===== src/rtl/btn_debouncer.sv =====
// ---------------------------------------------------------------------------
// btn_debouncer
//
// Conditions an asynchronous, bouncing pushbutton or switch level so it can
// feed the signal input of the 3-bit sequence-detector FSM. The raw level is
// first brought into the clk domain through a two-flop synchroniser. A new
// synchronised level is accepted only after it has held for STABLE_CYCLES
// consecutive cycles. Any return to the current level restarts the
// qualification from zero.
//
// When a new level is accepted, a one-cycle rise or fall strobe is also
// produced for logic downstream that wants edges rather than levels.
//
// Parameters:
//   STABLE_CYCLES  consecutive synchronised cycles a new level must hold
//                  before it is accepted (legal range 2..65535)
//
// Ports:
//   clk     in   single clock for all state
//   rst     in   synchronous active-high reset, sampled on rising clk
//   raw_in  in   asynchronous, possibly bouncing input level
//   signal  out  debounced level
//   rise    out  one-cycle strobe when signal goes 0->1
//   fall    out  one-cycle strobe when signal goes 1->0
// ---------------------------------------------------------------------------
module btn_debouncer #(
   parameter int unsigned STABLE_CYCLES = 4
) (
   input  logic clk,
   input  logic rst,
   input  logic raw_in,
   output logic signal,
   output logic rise,
   output logic fall
);

   // The counter only has to reach STABLE_CYCLES-1. For any legal value
   // (2 or more), $clog2(STABLE_CYCLES) is the smallest width that holds it.
   localparam int unsigned     CNT_W   = (STABLE_CYCLES > 1) ? $clog2(STABLE_CYCLES) : 1;
   localparam logic [CNT_W-1:0] CNT_MAX = CNT_W'(STABLE_CYCLES - 1);
   localparam logic [CNT_W-1:0] CNT_ONE = CNT_W'(1);

   typedef enum logic {
      IDLE,
      CHECK
   } state_t;

   logic             s1;
   logic             s2;
   state_t           state_q;
   state_t           state_d;
   logic [CNT_W-1:0] cnt_q;
   logic [CNT_W-1:0] cnt_d;
   logic             signal_d;
   logic             rise_d;
   logic             fall_d;
   logic             differs;

   // Two-flop synchroniser. raw_in is asynchronous, so only s2 is trusted by
   // the qualification logic. s1 may be metastable and is never looked at
   // anywhere else. Both flops are cleared by reset. As a result, a level
   // that is already high when reset releases is seen as a fresh 0->1
   // transition and is qualified normally.
   always_ff @(posedge clk) begin
      if (rst) begin
         s1 <= 1'b0;
         s2 <= 1'b0;
      end else begin
         s1 <= raw_in;
         s2 <= s1;
      end
   end

   // State register for the qualifier, together with the registered outputs.
   // Reset takes priority over everything else. A count in progress is
   // thrown away, and no strobe can escape on the reset edge, because the
   // strobes are cleared here rather than taken from the next-state logic.
   always_ff @(posedge clk) begin
      if (rst) begin
         state_q <= IDLE;
         cnt_q   <= '0;
         signal  <= 1'b0;
         rise    <= 1'b0;
         fall    <= 1'b0;
      end else begin
         state_q <= state_d;
         cnt_q   <= cnt_d;
         signal  <= signal_d;
         rise    <= rise_d;
         fall    <= fall_d;
      end
   end

   // Next-state logic.
   //
   // IDLE means the synchronised input agrees with the accepted level. The
   // first disagreeing cycle moves to CHECK with the count already at one,
   // because that cycle is the first of the run being qualified. In CHECK,
   // each further disagreeing cycle advances the count. On the cycle the
   // count is already at STABLE_CYCLES-1, the run is long enough: the new
   // level is committed and the matching strobe is raised for that one
   // cycle. Any agreeing cycle while in CHECK drops back to IDLE with the
   // count cleared, so a glitch can never accumulate credit across gaps.
   //
   // A commit always returns to IDLE with a zero count. The opposite level
   // can therefore start qualifying on the very next edge, and the counter
   // has no path past CNT_MAX.
   always_comb begin
      state_d  = state_q;
      cnt_d    = cnt_q;
      signal_d = signal;
      rise_d   = 1'b0;
      fall_d   = 1'b0;
      differs  = (s2 != signal);

      case (state_q)
         IDLE: begin
            if (differs) begin
               state_d = CHECK;
               cnt_d   = CNT_ONE;
            end else begin
               cnt_d   = '0;
            end
         end

         CHECK: begin
            if (!differs) begin
               state_d = IDLE;
               cnt_d   = '0;
            end else if (cnt_q == CNT_MAX) begin
               state_d  = IDLE;
               cnt_d    = '0;
               signal_d = s2;
               rise_d   = s2;
               fall_d   = ~s2;
            end else begin
               cnt_d = cnt_q + CNT_ONE;
            end
         end

         default: begin
            state_d = IDLE;
            cnt_d   = '0;
         end
      endcase
   end

endmodule

===== config.mk =====
export PLATFORM = ihp-sg13g2
export DESIGN_NAME = btn_debouncer
export DESIGN_NICKNAME = d
export VERILOG_FILES = /design/src/rtl/btn_debouncer.sv
export SDC_FILE = /design/constraint.sdc
export NUM_CORES = 1
export LEC_CHECK = 0
export ABC_AREA = 1
export BUFFER_PORTS_ARGS = -buffer_cell sg13g2_buf_2
export CORE_AREA = 18 18 81 84
export CTS_BUF_LIST = sg13g2_buf_8 sg13g2_buf_16
export DETAILED_ROUTE_END_ITERATION = 8
export DIE_AREA = 0 0 99 102
export SYNTH_ARGS = -nofsm -noshare
export SYNTH_HDL_FRONTEND = slang
export SYNTH_SLANG_ARGS = --single-unit

===== constraint.sdc =====
create_clock -name clk -period 0.93 [get_ports clk]
set_input_delay 0.1395 -clock clk [delete_from_list [all_inputs] [get_ports clk]]
set_output_delay 0.1395 -clock clk [all_outputs]
set_load 0.005 [all_outputs]

==> key figures, run 1 <==
Status
  • Status: finished clean

Critical path
  • Kind of critical path: flip-flop to flip-flop
  • Crit-path max cell delay: 210 ps
  • Buf/Inv on CP: 0
  • CP Launch Type: flip-flop
  • Critical path peak fanout: 4
  • Critical path arrival: 620 ps
  • Crit path cell chain: xor2_1, nand2_1, nor2_1
  • CP top delay family: flip-flops
  • Worst EP required: about 930 ps
  • Worst path slowest cell: dfrbpq_1
  • CP endpoint kind: flip-flop

Yosys
  • Mapped Area: a little under 600 um^2
  • Area leader, netlist: dfrbpq_1
  • Count of cell types in the netlist: 10
  • Post-synthesis area per instance: between 15 and 20 um^2
  • Synth Register Bits: 8
  • Yosys Warn Count: 1
  • Yosys top cell area share: 0.6687
  • Seq/Total Area, Yosys: 0.6687
  • Top-count cell post-synth: dfrbpq_1
  • Synth cell count leaders: dfrbpq_1, nand2_1, inv_1, nor2b_1, nor2_1
  • Ys flop type: dfrbpq_1
  • Main area contributors after synthesis: dfrbpq_1, nand2_1, nor2b_1, inv_1, nor2_1
  • Post-Syn Instances: 32

Global route
  • GR Layer Usage Metal4: 0
  • Fraction of Metal3 tracks used by global routing: 0.02601
  • Initial antenna violation count: 0
  • Number of global-route vias before repair: 202
  • Gr usage total: 0.01293
  • Largest net degree at the start of global routing: 6
  • Gr busiest metal: Metal3
  • First-pass GRT wire length: 1.202 mm
  • Total grt overflow: 0
  • GR Util Metal2: 0.02539

Drt
  • Routed WL: 739 um
  • Vias/cell: ~4.4
  • Metal3 Wirelength: 358 um
  • Drt drc: 0
  • Vias: around 210
  • Metal2 wire length: 380 um
  • Routed Antenna Nets: 0
  • Routed length per instance: 15.72 um
  • Metal4 routed WL: 0 um
  • First drt pass iteration count: 2
  • Initial DRC count: 16

STA
  • Min cycle time layout: around 620 ps
  • Setup Viol. Count Final: 0
  • Clock skew: about 0.2 ps
  • Final Slew Violations: 0
  • Max frequency: around 1600 MHz
  • Max-fanout violation count: 0
  • Max_slew headroom: 0.9535
  • Fin Hold WS: ~160 ps
  • Setup tns final: 0 ps
  • RSZ-0062 raised after global routing: no
  • Worst-margin pin slew: 116.6 ps
  • Fin crit share: 0.6692
  • Final worst setup slack: between 300 and 400 ps
  • Fin. Hold Viols: 0

Clock tree
  • Hold_buf cts: 0
  • CTS H-tree lvls: 1
  • Post-CTS sizing: 0
  • Clock buffer count from CTS: 3
  • Clock Latency Late Sink: 120 ps
  • Clk sinks: 8
  • Worst-path clk slew: roughly 20 ps
  • Setup repair bufs after CTS: 0
  • CTS tree: done
  • Maximum clock path buffer count: 2
  • Clk root buf: buf_8

Cells and area
  • Layout filler cell count: 294
  • Share of cells above drive strength 1: 0.1702
  • P&R area growth vs syn: 28.48%
  • ANT cells: 0
  • Multi-input gate area: 165.1 um^2
  • Seq. cell area: 391.9 um^2
  • Layout Nets: 52

Placement
  • Buffers on Ports: 5
  • Gpl congestion: 0.4785
  • Worst slack, placed: 314.9 ps
  • HPWL Detailed: around 570 um

Pwr
  • Tot Pwr: approximately 0.82 mW
  • P_leak: just over 200 nW
  • Pwr/cell area: roughly 1100 nW/um^2
  • VDD IR-drop max: 2.844 mV

Floorplanning
  • Tap cell count: 0
  • Die area: 10100 um^2
  • Starting Density: 0.1462
  • Io pins: 6
  • Num rows: 17
  • CORE AREA: 4010 um^2
  • Die Width: between 90 and 100 um
  • Die height: a little over 100 um

Min path
  • Hold Crit Class: input port to flip-flop

Flow run
  • Max_cap viols: 0
==> state kept, by name, summed over array words and instances (netlist names) <==
name / flops
cnt_q: 2
state_q: 1
fall: 1
signal: 1
s1: 1
rise: 1
s2: 1
==> placed cells by master (no fill, tap or decap) <==
master    Yosys  layout
nand3_1       2       2
dfrbpq_1      8       8
nor2b_1       4       4
nor2_1        3       3
buf_8         0       3
nor4_1        2       2
buf_2         0       5
nand2b_1      1       1
tiehi         1       8
inv_1         4       4
nand2_1       6       6
xor2_1        1       1
==> power by group <==
part | internal, mW | switching [mW] | total [mW]
Sequential | 0.473 | 0.00210 | 0.475
Combinational | 0.00547 | 0.00792 | 0.0134
Clock | 0.237 | 0.0942 | 0.331
==> final timing paths <==
| check | start | endpoint | slack, ps | cells past startpoint |
|---|---|---|---|---|
| setup / recovery | signal$_SDFFE_PP0P_ | state_q$_SDFF_PP0_ | 310 | 3 |
| hold / removal | rst | s2$_SDFF_PP0_ | 160 | 2 |
| setup reg to reg | signal$_SDFFE_PP0P_ | state_q$_SDFF_PP0_ | 310 | 3 |
| hold reg to reg | s1$_SDFF_PP0_ | s2$_SDFF_PP0_ | 260 | 1 |
==> through the flow <==
step | utilization | instances | cell area (um^2)
floorplan | - | 39 | 636.9
global placement | 0.1701 | 44 | 682.2
detailed placement | 0.1701 | 44 | 682.2
CTS | 0.1878 | 47 | 753.0
global route | 0.1878 | 47 | 753.0
finish | 0.1878 | 47 | 753.0
==> cell families after synthesis <==
group / synth area share
xor+xnor: 0.02477
buf+inv: 0.03715
flops: 0.6687
other cells: 0.01238
simple gates: 0.2570
==> layout make-up <==
cell class	instances	area share
Tie cell	8	0.07711
Clock buffer	3	0.09398
Inverter	4	0.02892
Timing Repair Buffer	5	0.06024
Multi-Input combinational cell	19	0.2193
Sequential cell	8	0.5205
==> routing by layer <==
layer,share of wire,up-vias
Metal4,0,0
Metal3,0.48,0
Metal2,0.51,80
Metal1,-,127
Metal5,0,-
Note: power is estimated with default switching activity, not from simulation.
==> run 2, diff against run 1 <==
==> constraint.sdc (replaced) <==
create_clock -name clk -period 0.8 [get_ports clk]
set_input_delay 0.12 -clock clk [delete_from_list [all_inputs] [get_ports clk]]
set_output_delay 0.12 -clock clk [all_outputs]
set_load 0.005 [all_outputs]
==> run 2 against run 1 <==
- sequential cell count did not move
- cell count did not move
- highest routed layer unchanged
- sequential share of layout area is the same
- maximum frequency decreased by 2.5%
- worst setup slack got worse by 150 ps
- total power is 16% higher
- final area is the same
==> key figures, run 2 (synthesized netlist as in run 1, its figures left out) <==
Status
  • Status: finished clean

Clock tree
  • Clock Latency Late Sink: 120 ps (about the same)
  • CTS tree: done
  • Hold_buf cts: 0 (unchanged)
  • Clock buffer count from CTS: 3 (unchanged)
  • Maximum clock path buffer count: 2 (unchanged)
  • Setup repair bufs after CTS: 0 (unchanged)
  • Clk sinks: 8 (unchanged)
  • Worst-path clk slew: 20 ps (about the same)
  • Post-CTS sizing: 0 (unchanged)
  • CTS H-tree lvls: 1 (unchanged)
  • Clk root buf: buf_8

Cells and area
  • Share of cells above drive strength 1: 0.1702 (unchanged)
  • Core Util, Final: 0.1878 (unchanged)
  • Most flops, register: cnt_q
  • Layout Nets: 52 (unchanged)
  • Max reg flops: 2 (unchanged)
  • Most frequent cells in the layout: dfrbpq_1, tiehi, nand2_1
  • P&R area growth vs syn: 28.48% (unchanged)
  • Layout filler cell count: 289 (-1.7%)
  • ANT cells: 0 (unchanged)

Drt
  • Vias/cell: 4.638 (+5.3%)
  • Metal4 routed WL: 0 um (unchanged)
  • Metal3 Wirelength: 385 um (+7.5%)
  • Routed Antenna Nets: 0 (unchanged)
  • Routed length per instance: 16.96 um (+7.8%)
  • First drt pass iteration count: 4 (+2)
  • Metal2 wire length: 412 um (+8.4%)
  • Drt drc: 0 (unchanged)
  • Initial DRC count: 29 (+13)
  • Routed WL: 797 um (+7.8%)
  • Vias: 218 (+5.3%)

Global route
  • Largest net degree at the start of global routing: 6 (unchanged)
  • Total grt overflow: 0 (unchanged)
  • Initial antenna violation count: 0 (unchanged)
  • Gr usage total: 0.01460 (+0.001669)
  • Number of global-route vias before repair: 233 (+15%)
  • First-pass GRT wire length: 1.418 mm (+18%)

Pwr
  • Pwr/cell area: 1263 nW/um^2 (+16%)
  • VDD IR-drop max: 11.72 mV (+310%)
  • P_leak: 205.7 nW (+0.58%)

Critical path
  • RR Endpoint: rise$_SDFF_PP0_
  • Worst path slowest cell: dfrbpq_1
  • Buf/Inv on CP: 0 (unchanged)
  • Kind of critical path: flip-flop to flip-flop
  • Worst EP required: 770 ps (-160 ps)
  • Crit-path max cell delay: 200 ps (about the same)
  • Worst Setup SP: cnt_q[0]$_SDFF_PP0_
  • Reg-to-reg critical path startpoint: cnt_q[0]$_SDFF_PP0_
  • Critical path arrival: 610 ps (about the same)
  • CP Depth: 2 (-1)
  • Critical path peak fanout: 4 (unchanged)
  • Reg2reg path depth: 2 (-1)
  • CP endpoint kind: flip-flop
  • CP top delay family: simple AND/OR/NAND/NOR gates
  • CP endpoint: rise$_SDFF_PP0_
  • CP Launch Type: flip-flop
  • Reg2reg setup slack: 160 ps (-150 ps)
  • Crit path cell chain: nand3_1, nor4_1

Floorplanning
  • Die height: 102 um (unchanged)
  • Tap cell count: 0 (unchanged)
  • Num rows: 17 (unchanged)
  • Starting Density: 0.1462 (unchanged)
  • Die area: 10100 um^2 (unchanged)
  • Die Width: 99 um (unchanged)
  • CORE AREA: 4010 um^2 (unchanged)
  • Io pins: 6 (unchanged)

Placement
  • Buffers on Ports: 5 (unchanged)
  • Worst slack, placed: 142.5 ps (-172.4 ps)
  • Gpl congestion: 0.4783 (about the same)

STA
  • Fin. Hold Viols: 0 (unchanged)
  • Clock skew: 1.114 ps (+0.9102 ps)
  • Fin Hold WS: 146.3 ps (-16.66 ps)
  • Final worst setup slack: 161.6 ps (-146.0 ps)
  • Max frequency: 1566 MHz (-2.5%)
  • Fin crit share: 0.7980 (+0.1288)
  • RSZ-0062 raised after global routing: no
  • Max_slew headroom: 0.9433 (-0.01019)
  • Max-fanout violation count: 0 (unchanged)
  • Worst-margin pin slew: 142.1 ps (+25.56 ps)
  • Setup tns final: 0 ps (unchanged)
  • Final Slew Violations: 0 (unchanged)
  • Min cycle time layout: 638.4 ps (+16.01 ps)
  • Setup Viol. Count Final: 0 (unchanged)

Min path
  • Worst Hold Depth: 2 (unchanged)
  • Hold_sp: rst
  • Hold Crit Class: input port to flip-flop

Flow run
  • Max_cap viols: 0 (unchanged)
run 2: through the flow:
step	instance area (um^2)	total power, mW	cells
finish	753.0	0.9513	47
global route	753.0	0.9926	47
CTS	753.0	0.9622	47
detailed placement	682.2	0.5720	44
global placement	682.2	0.5709	44
floorplan	636.9	0.5655	39
run 2: how the worst min path moves through the flow:
| stage | to | slack (ps) |
|---|---|---|
| after floorplan | s1$_SDFF_PP0_ | 170 |
| after global placement | s2$_SDFF_PP0_ | 250 |
| after detailed placement | s2$_SDFF_PP0_ | 250 |
| after CTS | s1$_SDFF_PP0_ | 150 |
| after global routing | s1$_SDFF_PP0_ | 150 |
| final | s2$_SDFF_PP0_ | 150 |
run 2: area by class of cell:
type	instances	area [um^2]	share of cell area
Inverter	4	21.77	0.02892
Multi-Input combinational cell	19	165.1	0.2193
Sequential cell	8	391.9	0.5205
Timing Repair Buffer	5	45.36	0.06024
Clock buffer	3	70.76	0.09398
Tie cell	8	58.06	0.07711
run 2: layer usage:
metal   track usage  share of wire  vias up
Metal1            -              -      128
Metal2      0.03150           0.52       90
Metal3      0.02713           0.48        0
Metal4            0              0        0
Metal5            0              0        -
run 2: worst reg2reg max path, stage by stage, from the launching register on:
cell and delay [ps]:
dfrbpq_1 200, nand3_1 140, nor4_1 140
run 2: where the power goes:
group	switching, mW	total, mW	internal, mW
clock	0.108	0.383	0.275
sequential	0.00242	0.552	0.550
combinational	0.00944	0.0158	0.00636
total	0.120	0.951	0.831
